===== src/rtl/rollo_ct_readout_pkg.sv =====
// rollo_ct_readout_pkg
//   Shared constants and state encoding for the ROLLO-I ciphertext readout
//   block. Default widths match the encryption core's result memory.
package rollo_ct_readout_pkg;

  localparam int PKG_DW         = 32;
  localparam int PKG_CT_WORDS   = 48;
  localparam int PKG_FIFO_DEPTH = 4;
  localparam int PKG_AW         = $clog2(PKG_CT_WORDS);

  typedef enum logic [1:0] {
    S_IDLE  = 2'd0,
    S_FETCH = 2'd1,
    S_DRAIN = 2'd2,
    S_FIN   = 2'd3
  } state_t;

endpackage


===== src/rtl/rollo_ct_readout_if.sv =====
// rollo_ct_readout_if
//   Bus bundle of the readout block: the 1-cycle-latency read port into the
//   core's result memory and the valid/ready word stream to the host.
//   master : the readout block (drives read strobe/address and stream data)
//   slave  : the environment (memory returning enc_data, host driving out_ready)
interface rollo_ct_readout_if #(
  parameter int DW = 32,
  parameter int AW = 6
) ();

  logic          enc_rd_en;
  logic [AW-1:0] enc_addr;
  logic [DW-1:0] enc_data;
  logic [DW-1:0] out_data;
  logic          out_valid;
  logic          out_ready;

  modport master (
    output enc_rd_en, enc_addr, out_data, out_valid,
    input  enc_data, out_ready
  );

  modport slave (
    input  enc_rd_en, enc_addr, out_data, out_valid,
    output enc_data, out_ready
  );

endinterface


===== src/rtl/rollo_sync_fifo.sv =====
// rollo_sync_fifo
//   Small synchronous FIFO with a combinational head (dout_o = oldest word).
//   DEPTH must be a power of 2 so the pointers wrap naturally.
//   Ports: clk_i, rst_b_i (sync, active-low), push_i/din_i, pop_i,
//          dout_o (head), count_o, full_o, empty_o.
module rollo_sync_fifo #(
  parameter int DW    = 32,
  parameter int DEPTH = 4
) (
  input  logic                     clk_i,
  input  logic                     rst_b_i,
  input  logic                     push_i,
  input  logic [DW-1:0]            din_i,
  input  logic                     pop_i,
  output logic [DW-1:0]            dout_o,
  output logic [$clog2(DEPTH):0]   count_o,
  output logic                     full_o,
  output logic                     empty_o
);

  localparam int PW = $clog2(DEPTH);

  logic [DW-1:0] mem_q [DEPTH];
  logic [PW-1:0] wr_ptr_q;
  logic [PW-1:0] rd_ptr_q;
  logic [PW:0]   count_q;
  logic          do_pop;

  assign do_pop  = pop_i && (count_q != '0);
  assign dout_o  = mem_q[rd_ptr_q];
  assign count_o = count_q;
  assign full_o  = (count_q == (PW+1)'(DEPTH));
  assign empty_o = (count_q == '0);

  always_ff @(posedge clk_i) begin
    if (!rst_b_i) begin
      wr_ptr_q <= '0;
      rd_ptr_q <= '0;
      count_q  <= '0;
    end else begin
      if (push_i) wr_ptr_q <= wr_ptr_q + 1'b1;
      if (do_pop) rd_ptr_q <= rd_ptr_q + 1'b1;
      case ({push_i, do_pop})
        2'b10:   count_q <= count_q + 1'b1;
        2'b01:   count_q <= count_q - 1'b1;
        default: count_q <= count_q;
      endcase
    end
  end

  // Storage carries no reset; only the pointers/count define validity.
  always_ff @(posedge clk_i) begin
    if (push_i) mem_q[wr_ptr_q] <= din_i;
  end

endmodule


===== src/rtl/rollo_ct_readout.sv =====
// rollo_ct_readout
//   After the ROLLO-I core raises enc_ready, fetches CT_WORDS ciphertext words
//   from the core's result memory (1-cycle read latency), buffers them in a
//   FIFO_DEPTH-word FIFO and streams them to the host over valid/ready, keeping
//   a running XOR checksum of accepted words.
//   Ports: clk, rst_b (sync, active-low), enc_ready (start level, rising edge
//          starts a readout), bus (read port + output stream, master side),
//          busy, done (1-cycle pulse), checksum.
module rollo_ct_readout
  import rollo_ct_readout_pkg::*;
#(
  parameter int DW         = PKG_DW,
  parameter int CT_WORDS   = PKG_CT_WORDS,
  parameter int FIFO_DEPTH = PKG_FIFO_DEPTH
) (
  input  logic                 clk,
  input  logic                 rst_b,
  input  logic                 enc_ready,
  rollo_ct_readout_if.master   bus,
  output logic                 busy,
  output logic                 done,
  output logic [DW-1:0]        checksum
);

  localparam int AW = (CT_WORDS > 1) ? $clog2(CT_WORDS) : 1;
  localparam int CW = $clog2(FIFO_DEPTH) + 1;

  state_t        state_q;
  logic          prev_ready_q;
  logic          rd_en_q;
  logic          inflight_q;
  logic          busy_q;
  logic          done_q;
  logic [AW-1:0] addr_q;
  logic [AW:0]   issued_q;
  logic [AW:0]   accepted_q;
  logic [DW-1:0] checksum_q;

  logic [DW-1:0] fifo_dout;
  logic [CW-1:0] fifo_count;
  logic          fifo_full;
  logic          fifo_empty;
  logic          pop;
  logic          start;
  logic [CW:0]   occ_nx;
  logic          credit_ok;

  assign pop   = !fifo_empty && bus.out_ready;
  assign start = enc_ready && !prev_ready_q;

  // The strobe is registered, so the credit decision looks one cycle ahead:
  // next-cycle FIFO count plus the read that will then be in flight.
  assign occ_nx = {1'b0, fifo_count} + (CW+1)'(inflight_q) - (CW+1)'(pop)
                + (CW+1)'(rd_en_q);
  assign credit_ok = (occ_nx < (CW+1)'(FIFO_DEPTH))
                  && (issued_q < (AW+1)'(CT_WORDS))
                  && !(fifo_full && !pop);

  rollo_sync_fifo #(
    .DW    (DW),
    .DEPTH (FIFO_DEPTH)
  ) u_fifo (
    .clk_i   (clk),
    .rst_b_i (rst_b),
    .push_i  (inflight_q),
    .din_i   (bus.enc_data),
    .pop_i   (pop),
    .dout_o  (fifo_dout),
    .count_o (fifo_count),
    .full_o  (fifo_full),
    .empty_o (fifo_empty)
  );

  assign bus.enc_rd_en = rd_en_q;
  assign bus.enc_addr  = addr_q;
  assign bus.out_data  = fifo_dout;
  assign bus.out_valid = !fifo_empty;
  assign busy          = busy_q;
  assign done          = done_q;
  assign checksum      = checksum_q;

  // issued_q counts strobes up to and including the one currently on the port.
  always_ff @(posedge clk) begin
    if (!rst_b) begin
      state_q      <= S_IDLE;
      prev_ready_q <= 1'b0;
      rd_en_q      <= 1'b0;
      inflight_q   <= 1'b0;
      busy_q       <= 1'b0;
      done_q       <= 1'b0;
      addr_q       <= '0;
      issued_q     <= '0;
      accepted_q   <= '0;
      checksum_q   <= '0;
    end else begin
      prev_ready_q <= enc_ready;
      inflight_q   <= rd_en_q;
      done_q       <= 1'b0;
      if (pop) begin
        checksum_q <= checksum_q ^ fifo_dout;
        accepted_q <= accepted_q + 1'b1;
      end
      case (state_q)
        S_IDLE: begin
          if (start) begin
            state_q    <= S_FETCH;
            busy_q     <= 1'b1;
            rd_en_q    <= 1'b1;
            addr_q     <= '0;
            issued_q   <= (AW+1)'(1);
            accepted_q <= '0;
            checksum_q <= '0;
          end
        end
        S_FETCH: begin
          if (issued_q == (AW+1)'(CT_WORDS)) begin
            state_q <= S_DRAIN;
            rd_en_q <= 1'b0;
          end else if (credit_ok) begin
            rd_en_q  <= 1'b1;
            addr_q   <= issued_q[AW-1:0];
            issued_q <= issued_q + 1'b1;
          end else begin
            rd_en_q <= 1'b0;
          end
        end
        S_DRAIN: begin
          if (accepted_q == (AW+1)'(CT_WORDS)) begin
            state_q <= S_FIN;
            busy_q  <= 1'b0;
            done_q  <= 1'b1;
          end
        end
        S_FIN:   state_q <= S_IDLE;
        default: state_q <= S_IDLE;
      endcase
    end
  end

endmodule


===== src/flat_wrapper.sv =====
// flat-port wrapper written by rule: the top's interface ports become plain ports
module rollo_ct_readout_flat import rollo_ct_readout_pkg::*;
#(
  parameter int DW         = PKG_DW,
  parameter int CT_WORDS   = PKG_CT_WORDS,
  parameter int FIFO_DEPTH = PKG_FIFO_DEPTH
)
  (clk, rst_b, enc_ready, busy, done, checksum, bus_enc_rd_en, bus_enc_addr, bus_out_data, bus_out_valid, bus_enc_data, bus_out_ready);
  rollo_ct_readout_if #(.DW(DW), .AW((6))) bus_i ();
  input  logic clk;
  input  logic rst_b;
  input  logic enc_ready;
  output logic busy;
  output logic done;
  output logic [DW-1:0] checksum;
  output wire logic [$bits(bus_i.enc_rd_en)-1:0] bus_enc_rd_en;
  output wire logic [$bits(bus_i.enc_addr)-1:0] bus_enc_addr;
  output wire logic [$bits(bus_i.out_data)-1:0] bus_out_data;
  output wire logic [$bits(bus_i.out_valid)-1:0] bus_out_valid;
  input wire logic [$bits(bus_i.enc_data)-1:0] bus_enc_data;
  input wire logic [$bits(bus_i.out_ready)-1:0] bus_out_ready;
  assign bus_enc_rd_en = bus_i.enc_rd_en;
  assign bus_enc_addr = bus_i.enc_addr;
  assign bus_out_data = bus_i.out_data;
  assign bus_out_valid = bus_i.out_valid;
  assign bus_i.enc_data = bus_enc_data;
  assign bus_i.out_ready = bus_out_ready;
  rollo_ct_readout #(.DW(DW), .CT_WORDS(CT_WORDS), .FIFO_DEPTH(FIFO_DEPTH)) u_core (.clk(clk), .rst_b(rst_b), .enc_ready(enc_ready), .bus(bus_i), .busy(busy), .done(done), .checksum(checksum));
endmodule

===== config.mk =====
export PLATFORM = asap7
export DESIGN_NAME = rollo_ct_readout_flat
export DESIGN_NICKNAME = d
export VERILOG_FILES = /design/src/rtl/rollo_ct_readout_pkg.sv /design/src/rtl/rollo_ct_readout_if.sv /design/src/rtl/rollo_sync_fifo.sv /design/src/rtl/rollo_ct_readout.sv /design/src/flat_wrapper.sv
export SDC_FILE = /design/constraint.sdc
export NUM_CORES = 1
export LEC_CHECK = 0
export ABC_AREA = 1
export ABC_CLOCK_PERIOD_IN_PS = 580
export CAP_MARGIN = 0
export CORE_ASPECT_RATIO = 1.25
export CORE_UTILIZATION = 35
export CORNER = WC
export CTS_CLUSTER_DIAMETER = 10
export DETAILED_ROUTE_END_ITERATION = 16
export DONT_BUFFER_PORTS = 1
export PLACE_DENSITY = 0.49
export REMOVE_ABC_BUFFERS = 1
export SETUP_SLACK_MARGIN = 5.0
export SYNTH_ARGS = -nofsm -noshare
export SYNTH_HDL_FRONTEND = slang
export SYNTH_HIERARCHICAL = 1
export SYNTH_MINIMUM_KEEP_SIZE = 0
export SYNTH_SLANG_ARGS = --single-unit
export TNS_END_PERCENT = 20

===== constraint.sdc =====
# times in ps, capacitances in fF
create_clock -name clk -period 580 [get_ports clk]
set_input_delay 58 -clock clk [delete_from_list [all_inputs] [get_ports clk]]
set_output_delay 58 -clock clk [all_outputs]
set_load 2 [all_outputs]

# Yosys cells after proc, flatten, opt, wreduce, memory -nomap -nowiden
# Memories as Yosys holds them, arrays and structs flattened. A register that Yosys moved wholly into a read port is not among the register bits.
# Cells that the tools add are included.
# W data, S select, Z words.
[word_totals]
ramBits = 128
memories = 1
elab_cells = 90
out_inout_bits = 74
reg_bits = 66
input_bits = 36
[mem_list]
columns = ["memory", "depth", "word_bits", "rd", "rd_clocked_by_memory_dff", "write_ports", "line", "rtl"]
rows = [
  ["u_core.u_fifo.mem_q", 4, 32, 1, 1, 1, "rollo_sync_fifo.sv:23", "logic [DW-1:0] mem_q [DEPTH];"],
]
[classes]
eq_ne = 13
reduce_logical = 21
magnitude_cmp = 2
n_bitwise = 1
n_mux = 30
addsub = 9
[ops]
columns = ["cell", "n"]
rows = [
  ["$mux W32", 3],
  ["$mux W7", 6],
  ["$xor A32 B32 Y32", 1],
  ["$mux W6", 3],
  ["$add A7 B1 Y7 const B", 2],
  ["$eq A7 B6 Y1 const B", 2],
  ["$pmux W7 S2", 1],
  ["$pmux W6 S2", 1],
  ["$mux W2", 5],
  ["$ne A2 B1 Y1 const B", 4],
  ["$pmux W2 S4", 1],
  ["$lt A7 B6 Y1 const B", 1],
  ["$mux W1", 7],
  ["$eq A2 B2 Y1 const B", 3],
  ["$logic_and A1 B1 Y1", 6],
  ["$pmux W3 S2", 1],
  ["$reduce_and A3 Y1", 2],
  ["$reduce_bool A2 Y1", 3],
  ["$add A2 B1 Y2 const B", 2],
  ["$add A3 B1 Y4", 1],
  ["$add A4 B1 Y4", 1],
  ["$eq A2 B1 Y1 const B", 2],
  ["$logic_not A1 Y1", 4],
  ["$lt A4 B3 Y1 const B", 1],
  ["11 further kinds", 13],
]

# Logic depth before layout (Yosys ltp)
# Gate-level depths: netlist of run 1.
[depth]
word_depth = 11
depth_mapped = 12
depth_no_buf = 11

# Modules after synthesis
# Netlist of run 1, hierarchy kept.
[by_module_without_submodules]
columns = ["mod", "instances", "seq_area_each_um2", "cells_each", "area_per_inst_um2"]
rows = [
  ["rollo_sync_fifo", 1, 39.949, 648, 86.328],
  ["rollo_ct_readout", 1, 17.204, 395, 43.696],
]

# Least setup slack after synthesis of run 1
# Ideal clock, no wire load.
[synth_timing]
path_kind = "register to register"
start = "reg u_core.u_fifo.count_q[1] (netlist: u_core/u_fifo/count_o[1])"
end = "reg u_core.issued_q[6]"
setup_ps = 29.4
arrival_time_ps = 443.2
n_path_buf = 1
stages_incl_launch_ff = 12
slack_ps = 107.4
required_ps = 550.6
cell_sequence = "DFFHQNx1 > NAND2x1 > NOR2x1 > INVx3 > NAND2x2 > OAI21x1 > OAI21x1 > OAI21x1 > INVx1 > AOI21x1 > BUFx6f > AND3x1"
[synth_via]
elab_chain_cells = 10
word_cells_on_any_way = 15
[synth_lines]
columns = ["element", "line", "rtl"]
rows = [
  ["from (decl)", "rollo_sync_fifo.sv:26", "logic [PW:0] count_q;"],
  ["from (signal assigned)", "rollo_sync_fifo.sv:44", "2'b10: count_q <= count_q + 1'b1;"],
  ["from (signal assigned)", "rollo_sync_fifo.sv:45", "2'b01: count_q <= count_q - 1'b1;"],
  ["from (signal assigned)", "rollo_sync_fifo.sv:46", "default: count_q <= count_q;"],
  ["$logic_not A3 Y1 *", "rollo_sync_fifo.sv:33", "assign empty_o = (count_q == '0);"],
  ["net u_core.fifo_empty", "rollo_ct_readout.sv:42", "logic fifo_empty;"],
  ["$logic_not A1 Y1 *", "n/a", ""],
  ["net bus_out_valid", "flat_wrapper.sv:19", "output wire logic [$bits(bus_i.out_valid)-1:0] bus_out_valid;"],
  ["$logic_and A1 B1 Y1 *", "rollo_ct_readout.sv:48", "assign pop = !fifo_empty && bus.out_ready;"],
  ["$sub A4 B1 Y4", "rollo_ct_readout.sv:53", "assign occ_nx = {1'b0, fifo_count} + (CW+1)'(inflight_q) - (CW+1)'(pop)"],
  ["$add A4 B1 Y4", "rollo_ct_readout.sv:54", "+ (CW+1)'(rd_en_q);"],
  ["$lt A4 B3 Y1", "rollo_ct_readout.sv:55", "assign credit_ok = (occ_nx < (CW+1)'(FIFO_DEPTH))"],
  ["$logic_and A1 B1 Y1", "rollo_ct_readout.sv:56", "&& (issued_q < (AW+1)'(CT_WORDS))"],
  ["$logic_and A1 B1 Y1 *", "rollo_ct_readout.sv:57", "&& !(fifo_full && !pop);"],
  ["$ne A2 B1 Y1 (no source line) *", "n/a", ""],
  ["$reduce_and A4 Y1 (no source line) *", "n/a", ""],
  ["to (signal assigned)", "rollo_ct_readout.sv:110", "issued_q <= (AW+1)'(1);"],
  ["to (signal assigned)", "rollo_ct_readout.sv:122", "issued_q <= issued_q + 1'b1;"],
  ["to (decl)", "rollo_ct_readout.sv:35", "logic [AW:0] issued_q;"],
]
# Mark *: on every way through the listed nets, which the timed path passes. The rest lies on a longest branch.
# A chain may end at the register's enable or synchronous reset.

==> results of run 1 <==
-- final timing paths --
kind / end
hold reg to reg: u_core/inflight_q$_SDFF_PN0_
setup / recovery: bus_out_data[26]
setup reg to reg: u_core/bus.enc_addr[0]$_SDFFE_PN0P_
hold / removal: u_core/state_q[0]$_SDFFE_PN0P_
-- power by group --
group / internal [mW] / total, mW / leakage (nW) / switching, mW
clock network: 0.217 / 0.346 / 169 / 0.129
registers: 0.459 / 0.508 / 528 / 0.0485
logic: 0.192 / 0.382 / 1130 / 0.189
-- sequential cells by signal, summed over array words and instances, names as in the netlist, 3 cells and up, named ones only --
| name | count |
|---|---|
| u_core/u_fifo/mem_q | 128 |
| u_core/checksum | 32 |
| u_core/accepted_q | 7 |
| u_core/issued_q | 7 |
| u_core/bus.enc_addr | 6 |
| u_core/u_fifo/count_o | 3 |
-- final cells by class --
class	count	area, um2	area share [%]
sequential	196	57.20	38.96
clock buffer	25	7.334	4.996
multi-input combinational	670	60.96	41.52
timing repair buffer	141	10.76	7.329
inverter	113	5.176	3.526
clock inverter	6	0.7727	0.5264
tap	158	4.607	3.138
-- per-layer routing --
metal / routed length, um / part of all wire [%] / up-vias
M6: 0 / 0 / 0
M4: 131 / 5.0 / 65
M7: 0 / 0 / -
M5: 78 / 3.0 / 0
M3: 1277 / 48 / 276
M1: - / - / 3585
M2: 1156 / 44 / 4612
-- cells by family (layout without fill, tap and decap cells) --
family                 count (synthesis)  count (layout)  share of synthesized area (%)
AO/OA/AOI/OAI                        336             336                          23.82
AND/OR/NAND/NOR                      330             330                          22.54
flip-flops                           196             196                          43.96
buffers and inverters                177             285                          9.161
XOR/XNOR                               4               4                         0.5270
-- worst max-delay path: stages (launching register included) --
cell      delay [ps]
DFFHQNx2          95
BUFx2             99
AO21x1            55
AO21x1            36
NAND2x1           29
BUFx2             41
-- cells in the final DEF, fill, tap and decap left out, types with 2 or more instances in the layout --
master / instances
AO21x1: 262
BUFx10: 3
AOI21x1: 10
BUFx16f: 16
BUFx6f: 3
NAND2x2: 2
BUFx3: 9
INVx3: 6
DFFHQNx1: 194
BUFx2: 129
AND3x1: 57
BUFx4f: 2
OA21x2: 40
INVx2: 3
XOR2x1: 3
INVx6: 2
OAI21x1: 24
INVx1: 105
BUFx24: 3
AND2x2: 10
OR3x1: 36
NOR2x1: 134
NAND2x1: 84
NOR2x2: 2
-- what timing repair did --
action	in CTS	in global routing
resized for setup	2	0
setup buffers	0	2
hold buffers	100	0
hold endpoints to repair	154	0
endpoints found under the setup margin	1	15
==> run summary, run 1 <==
status: complete, no violations
Antenna diodes: 0
Post-Synthesis Cells: 1043
setup ws final: 43.51 ps
Layout area overhead: 12.91%
initial drt markers: 134
Yosys top cell area share: 43.96%
TritonCTS Buffers: 17
worst hold path depth: 4
FILL cells: 1859
Final ANT Viol Nets: 0
P per Cell Area: 8416 mW/mm2
worst reg2reg setup slack: 56 ps
gr busiest metal: M2
Clock Skew: 10.83 ps
# rows: 79
final core utilization: 40.08%
WL per Instance: 2.020 um
worst-case hold slack: 8.344 ps
Vias: 8538
DIE HEIGHT: 23.55 um
worst-path maximum fanout: 32
Relative slew margins: 34.30%
HP Class: input pin to flip-flop
Avg Inst Size Synth: 0.1247 um2
nets: 1175
drt drc: 0
Min Clock Period, post-route: 536.5 ps
grt total ovfl: 0
vias in the first global route: 8135
clock root cell: BUFx8
GPL Wtd Cong: 0.5313
setup violators final: 0
fin. max-slew vios: 0
post-synthesis sequential area ratio: 43.96%
crit share post-route: 92.50%
Fin. Hold Viols: 0
PortBufs: 0
Pwr Total: 1.235 mW
global-route wire length before repair: 4.150 mm
largest net degree at the start of global routing: 66
Leak: 1822 nW
clock sinks: 196
post-route insts no fill: 1309
Critical Path AT: 478 ps
synthesis-stage register bit count: 196
synthesized area: 130.0 um2
post-detail-place hpwl: 1.700 mm
critical path type: flip-flop to output pin
Max H-tree Level: 4
peak supply drop: 2.911 mV
most used flip-flop cell after synthesis: DFFHQNx1
Placed Cells: 1176
FMAX: 1.864 GHz
layout cell share with drive strength beyond 1: 20.68%
ranking of synthesized cells by area: DFFHQNx1, AO21x1, NOR2x1, NAND2x1, AND3x1
die width: 19.24 um
crit path launch type: flip-flop
Least-Margin Pin Slew: 210.3 ps
max-cap violations: 0
core area: 366.3 um2
top-count cell post-synth: AO21x1
gr usage total: 7.201%
DIE AREA: 453.1 um2
Clock Tree Buf Depth: 2
Worst Reg2Reg Path Length in Cells: 8
DP Area: 131.2 um2
top cells by count, synth: AO21x1, DFFHQNx1, NOR2x1
CP endpoint kind: output pin
Initial Util: 35.50%
DRT Wirelength: 2.644 mm
clock latency on the worst-skew pair: 116 ps
Synth warnings: 34
TritonCTS clock tree: built
leading area contributor after synthesis: DFFHQNx1
I/O pins: 110
GR Layer Usage M2: 16.49%
post-route setup TNS: 0 ps
M3 GRT Util: 14.55%
clock-pin slew on the worst setup and hold paths: 22 ps
Reg-to-Reg Start: u_core/u_fifo/count_o[2]$_SDFFE_PN0P_
via/cell ratio: 6.523
Critical Path RT: 522 ps
ys async rst share: 0%
Pre-antenna DRT Iters: 4
cell area after layout: 146.8 um2
hold_sp: enc_ready
Yosys cell types: 30
worst slack, placed: 51.12 ps
RSZ-0062 raised after global routing: no
M4 GRT Util: 1.828%
No activity file was read; power rests on OpenSTA's default activity.
==> inputs of run 2 (changes only) <==
--- a/config.mk
+++ b/config.mk
@@ -11,6 +11,7 @@
 export CORE_ASPECT_RATIO = 1.25
 export CORE_UTILIZATION = 35
 export CORNER = WC
+export CTS_BUF_LIST = BUFx4_ASAP7_75t_R
 export CTS_CLUSTER_DIAMETER = 10
 export DETAILED_ROUTE_END_ITERATION = 16
 export DONT_BUFFER_PORTS = 1
==> run 2 against run 1 <==
Net effect: utilization down 0.68 points; largest power group unchanged; cell area down 1.7%; worst setup slack worse by 7.4 ps; first-iteration DRC count down 10%; sequential power down 1%; non-clock buffer count up 35; clock skew up 2.0 ps; global-route usage up 0.11 points; highest routed layer unchanged; largest cell class unchanged; critical path depth unchanged; sequential cell count unchanged; register-to-register slack worse by 3 ps; combinational power about the same.
==> run summary, run 2 (same netlist as run 1, synthesis figures left out) <==
Clock Skew: 12.85 ps (+2.019 ps)
NetSw: 0.3482 mW (-5.0%)
DIE HEIGHT: 23.55 um (unchanged)
TritonCTS clock tree: built
via/cell ratio: 6.499 (-0.36%)
core area: 366.3 um2 (unchanged)
Leak: 1733 nW (-4.9%)
nets: 1210 (+3.0%)
I/O pins: 110 (unchanged)
Fin. Hold Viols: 0 (unchanged)
HP Class: input pin to flip-flop
max-cap violations: 0 (unchanged)
Relative slew margins: 36.24% (+1.9 points)
DRT Wirelength: 2.689 mm (+1.7%)
commonest cells after routing, fill and taps aside: AO21x1, DFFHQNx1, BUFx2
RSZ-0062 raised after global routing: no
Min Clock Period, post-route: 543.8 ps (+7.357 ps)
commonest non-fill, non-tap cell in the layout: AO21x1
TritonCTS Buffers: 17 (unchanged)
WL per Instance: 2.001 um (-0.95%)
crit path launch type: flip-flop
Reg power frac: 48.0% (+6.9 points)
die width: 19.24 um (unchanged)
largest net degree at the start of global routing: 66 (unchanged)
P per Cell Area: 7267 mW/mm2 (-14%)
# rows: 79 (unchanged)
Vias: 8735 (+2.3%)
Reg-to-Reg Start: u_core/u_fifo/count_o[2]$_SDFFE_PN0P_
combinational share of power: 36.5% (+5.6 points)
grt total ovfl: 0 (unchanged)
Layout area overhead: 10.99%
worst reg2reg setup slack: 54 ps (-3 ps)
Critical Path RT: 522 ps (about the same)
clock root cell: BUFx4
critical path type: flip-flop to output pin
Critical Path AT: 486 ps (+7 ps)
post-detail-place hpwl: 1.700 mm (unchanged)
switching fraction of total power: 33.20% (+3.5 points)
layout cell share with drive strength beyond 1: 23.02% (+2.3 points)
clock latency on the worst-skew pair: 121 ps (+5 ps)
worst-path maximum fanout: 47 (+47%)
vias in the first global route: 8338 (+2.5%)
clock sinks: 196 (unchanged)
Pre-antenna DRT Iters: 4 (unchanged)
DIE AREA: 453.1 um2 (unchanged)
PortBufs: 0 (unchanged)
global-route wire length before repair: 4.233 mm (+2.0%)
crit share post-route: 93.77% (+1.3 points)
Max H-tree Level: 4 (unchanged)
Least-Margin Pin Slew: 204.0 ps (-6.229 ps)
worst slack, placed: 51.12 ps (unchanged)
FMAX: 1.839 GHz (-1.4%)
status: complete, no violations
Int Pwr: 0.6987 mW (-19%)
peak supply drop: 1.772 mV (-39%)
worst-case hold slack: 13.44 ps (+5.097 ps)
gr usage total: 7.314% (+0.11 points)
GPL Wtd Cong: 0.5313 (unchanged)
Worst Reg2Reg Path Length in Cells: 7 (-1)
hold_sp: rst_b
drt drc: 0 (unchanged)
setup ws final: 36.15 ps (-7.357 ps)
R2R Path End: u_core/issued_q[6]$_SDFFE_PN0P_
post-route setup TNS: 0 ps (unchanged)
CP endpoint kind: output pin
Pwr Total: 1.049 mW (-15%)
largest reg by FF count: u_core/u_fifo/mem_q
Antenna diodes: 0 (unchanged)
Hold Path End: u_core/bus.enc_addr[2]$_SDFFE_PN0P_
setup violators final: 0 (unchanged)
max reg flops: 128 (unchanged)
initial drt markers: 120 (-10%)
worst hold path depth: 3 (-1)
fin. max-slew vios: 0 (unchanged)
Final ANT Viol Nets: 0 (unchanged)
Initial Util: 35.50% (unchanged)
clock-pin slew on the worst setup and hold paths: 49 ps (+27 ps)
clock share of power: 15.5% (-13 points)
Clock Tree Buf Depth: 2 (unchanged)
## run 2: changes by cell type in the layout (fill, tap and decap cells not counted)
cell	before	now
BUFx2	129	162
BUFx4	0	18
BUFx16f	16	0
INVx2	3	7
BUFx10	3	0
BUFx24	3	0
INVx4	1	4
BUFx4f	2	0
BUFx3	9	10
BUFx6f	3	4
BUFx8	1	0
## run 2: worst max-delay path, cell delays in order, from the launching register on
cell	delay [ps]
DFFHQNx3	127
BUFx6f	64
BUFx2	61
AO21x1	38
NAND2x1	28
BUFx2	41
## run 2: layer usage
| metal | GRT usage [%] | routed length [um] | part of all wire (%) |
|---|---|---|---|
| M2 | 16.67 | 1174 | 44 |
| M3 | 15.05 | 1306 | 49 |
| M4 | 2.037 | 138 | 5.1 |
| M5 | 1.867 | 69 | 2.6 |
| M6 | 0 | 0 | 0 |
| M7 | 0 | 0 | 0 |
## run 2: worst max path at each step
stage / from / to / depth (start not counted)
6_report: flip-flop / bus_out_data[19] / 5
5_1_grt: flip-flop / bus_out_data[19] / 5
4_1_cts: flip-flop / bus_out_data[30] / 5
3_5_place_dp: u_core/u_fifo/count_o[2]$_SDFFE_PN0P_ / u_core/u_fifo/count_o[2]$_SDFFE_PN0P_ / 9
3_3_place_gp: u_core/u_fifo/count_o[2]$_SDFFE_PN0P_ / u_core/bus.enc_addr[3]$_SDFFE_PN0P_ / 8
2_1_floorplan: flip-flop / u_core/checksum[0]$_SDFF_PN0_ / 6
## run 2: layout make-up
cell class                      count  area [um2]
Fill cell                        1899       222.0
Multi-Input combinational cell    670       60.96
Sequential cell                   196       57.20
Timing Repair Buffer              176       13.27
Inverter                          113       5.176
Tap cell                          158       4.607
Clock buffer                       18       1.837
Clock inverter                     13       1.268
## run 2: repair_timing
| item | 4_1_cts | 5_1_grt |
|---|---|---|
| endpoints found under the hold margin | 156 | 2 |
| gates cloned | 0 | 0 |
| gates resized for setup | 0 | 1 |
| pin swaps | 0 | 0 |
| setup buffers | 1 | 0 |
| endpoints found under the setup margin | 15 | 14 |
| hold buffers | 135 | 1 |
## run 2: power groups by stage
stage | Combinational (mW) | Sequential [mW] | Clock, mW
CTS | 0.386 | 0.503 | 0.167
global route | 0.408 | 0.508 | 0.176
floorplan | 0.302 | 0.515 | 0
finish | 0.383 | 0.503 | 0.162
global placement | 0.354 | 0.519 | 0
detailed placement | 0.355 | 0.519 | 0
## run 2: metrics by stage
stage	utilization [%]	instances	instance area [um2]
final	39.40	1344	144.3
after global routing	39.40	1344	144.3
after CTS	39.38	1343	144.2
after detailed placement	35.82	1176	131.2
after global placement	35.82	1176	131.2
after floorplan	-	979	123.2
==> inputs of run 3 (changes only) <==
--- a/config.mk
+++ b/config.mk
@@ -9,6 +9,7 @@
 export ABC_CLOCK_PERIOD_IN_PS = 580
 export CAP_MARGIN = 0
 export CORE_ASPECT_RATIO = 1.25
+export CORE_MARGIN = 0.5
 export CORE_UTILIZATION = 35
 export CORNER = WC
 export CTS_BUF_LIST = BUFx4_ASAP7_75t_R
==> run 3 against run 2 <==
Net effect: non-clock buffer count is 24 lower; utilization is 0.45 points lower; global-route usage is 0.64 points higher; via count is 1.5% lower; total power is 1.3% lower; fmax is 1.0% lower.
==> run summary, run 3 (same netlist as run 1, synthesis figures left out) <==
HP Class: input pin to flip-flop
Final ANT Viol Nets: 0 (unchanged)
Pwr Total: 1.035 mW (-1.3%)
post-route setup TNS: 0 ps (unchanged)
DIE AREA: 411.3 um2 (-9.2%)
clock-pin slew on the worst setup and hold paths: 50 ps (about the same)
crit share post-route: 94.75% (+0.99 points)
Initial Util: 35.50% (unchanged)
Int Pwr: 0.6897 mW (-1.3%)
Min Clock Period, post-route: 549.6 ps (+5.727 ps)
CP endpoint kind: output pin
cell mode on critical path: AO21x1
Worst Reg2Reg Path Length in Cells: 8 (+1)
PortBufs: 0 (unchanged)
core area: 366.3 um2 (unchanged)
FILL cells: 1898 (-0.053%)
final core utilization: 38.95% (-0.45 points)
clock latency on the worst-skew pair: 120 ps (about the same)
fin. max-slew vios: 0 (unchanged)
commonest cells after routing, fill and taps aside: AO21x1, DFFHQNx1, BUFx2
Levels on crit path: 5 (unchanged)
vias in the first global route: 8361 (+0.28%)
switching fraction of total power: 33.17% (about the same)
post-route insts no fill: 1321 (-1.7%)
Pre-antenna DRT Iters: 5 (+1)
clock sinks: 196 (unchanged)
WL per Instance: 1.981 um (-0.98%)
Slowest-stage cell, CP: DFFHQNx3
Placed Cells: 1154 (-1.9%)
Antenna diodes: 0 (unchanged)
GPL Wtd Cong: 0.5248 (-1.2%)
Bufs and invs on worst path: 2 (-1)
DRT Wirelength: 2.617 mm (-2.7%)
Critical Path RT: 522 ps (about the same)
crit path launch type: flip-flop
Fin. Hold Viols: 0 (unchanged)
grt total ovfl: 0 (unchanged)
drt drc: 0 (unchanged)
setup violators final: 0 (unchanged)
TritonCTS clock tree: built
# rows: 79 (unchanged)
gr usage total: 7.954% (+0.64 points)
DIE HEIGHT: 22.55 um (-4.2%)
max reg flops: 128 (unchanged)
Vias: 8602 (-1.5%)
worst-case hold slack: 15.08 ps (+1.641 ps)
clock root cell: BUFx4
max-cap violations: 0 (unchanged)
FMAX: 1.820 GHz (-1.0%)
cell chain of the critical path: BUFx6f -> AO21x1 -> AO21x1 -> NAND2x1 -> BUFx2
register area: 57.20 um2 (unchanged)
combinational share of power: 35.6% (-0.9 points)
status: complete, no violations
NetSw: 0.3432 mW (-1.4%)
post-detail-place hpwl: 1.563 mm (-8.0%)
Crit path largest cell delay: 123 ps (-4 ps)
Max H-tree Level: 4 (unchanged)
TritonCTS Buffers: 17 (unchanged)
CP delay by family, top: flip-flops
global-route wire length before repair: 4.119 mm (-2.7%)
commonest non-fill, non-tap cell in the layout: AO21x1
clock share of power: 15.8% (+0.3 points)
Clock Skew: 11.30 ps (-1.553 ps)
via/cell ratio: 6.512 (+0.19%)
Layout area overhead: 9.711%
largest reg by FF count: u_core/u_fifo/mem_q
largest net degree at the start of global routing: 66 (unchanged)
layout cell share with drive strength beyond 1: 21.50% (-1.5 points)
I/O pins: 110 (unchanged)
P per Cell Area: 7253 mW/mm2 (-0.19%)
Least-Margin Pin Slew: 240.4 ps (+36.38 ps)
multi-input logic area: 60.96 um2 (unchanged)
worst-path maximum fanout: 64 (+36%)
Reg power frac: 48.6% (+0.6 points)
worst hold path depth: 4 (+1)
critical path type: flip-flop to output pin
Clock Tree Buf Depth: 2 (unchanged)
initial drt markers: 136 (+13%)
nets: 1186 (-2.0%)
die width: 18.24 um (-5.2%)
RSZ-0062 raised after global routing: yes
peak supply drop: 1.744 mV (-1.6%)
Leak: 1701 nW (-1.9%)
Critical Path AT: 492 ps (+6 ps)
Relative slew margins: 24.87% (-11 points)
## run 3: changes by cell type in the layout (fill, tap and decap cells not counted), moves of 2 or more
cell,previous run,this run
BUFx3,10,4
BUFx2,162,142
INVx4,4,1
INVx3,6,8
INVx5,1,3
BUFx6f,4,6
## run 3: worst paths after layout
| path | slack, ps | to | start |
|---|---|---|---|
| setup reg to reg | 37 | u_core/issued_q[2]$_SDFFE_PN0P_ | u_core/u_fifo/count_o[2]$_SDFFE_PN0P_ |
| hold reg to reg | 86 | u_core/issued_q[5]$_SDFFE_PN0P_ | u_core/issued_q[5]$_SDFFE_PN0P_ |
| setup / recovery | 30 | bus_out_data[7] | flip-flop |
| hold / removal | 15 | u_core/prev_ready_q$_SDFF_PN0_ | enc_ready |
## run 3: what timing repair did
item                                    CTS  global route
setup buffers                             0             0
endpoints found under the hold margin   156             2
hold buffers                            134             1
resized for setup                         0             2
endpoints found under the setup margin    0             5
## run 3: tightest hold or removal path, cell delays in order
cell and delay [ps]:
BUFx2 23, BUFx2 27, AND2x2 29, BUFx2 27
## run 3: metrics by stage
step           area (um2)  worst slack, ps
5_1_grt             142.7            4.335
3_3_place_gp        129.6            19.57
6_report            142.7            30.43
2_1_floorplan       123.2           -323.1
3_5_place_dp        129.6            11.75
4_1_cts             142.5            8.804
## run 3: metal layers
metal | global-route usage, % | routed length (um) | vias to the layer above
M3 | 16.86 | 1316 | 298
M5 | 1.819 | 60 | 0
M1 | - | - | 3609
M6 | 0 | 0 | 0
M7 | 0 | 0 | -
M4 | 2.005 | 127 | 71
M2 | 17.91 | 1112 | 4624
## run 3: power groups by stage
stage	sequential, mW	clock (mW)	combinational [mW]
finish	0.503	0.163	0.368
global route	0.508	0.177	0.391
CTS	0.503	0.168	0.370
detailed placement	0.518	0	0.338
global placement	0.519	0	0.336
floorplan	0.515	0	0.302
## run 3: layout make-up
class | instances | area share, %
tap | 158 | 3.230
clock inverter | 14 | 0.9096
multi-input combinational | 670 | 42.73
sequential | 196 | 40.10
inverter | 113 | 3.628
clock buffer | 18 | 1.288
timing repair buffer | 152 | 8.115
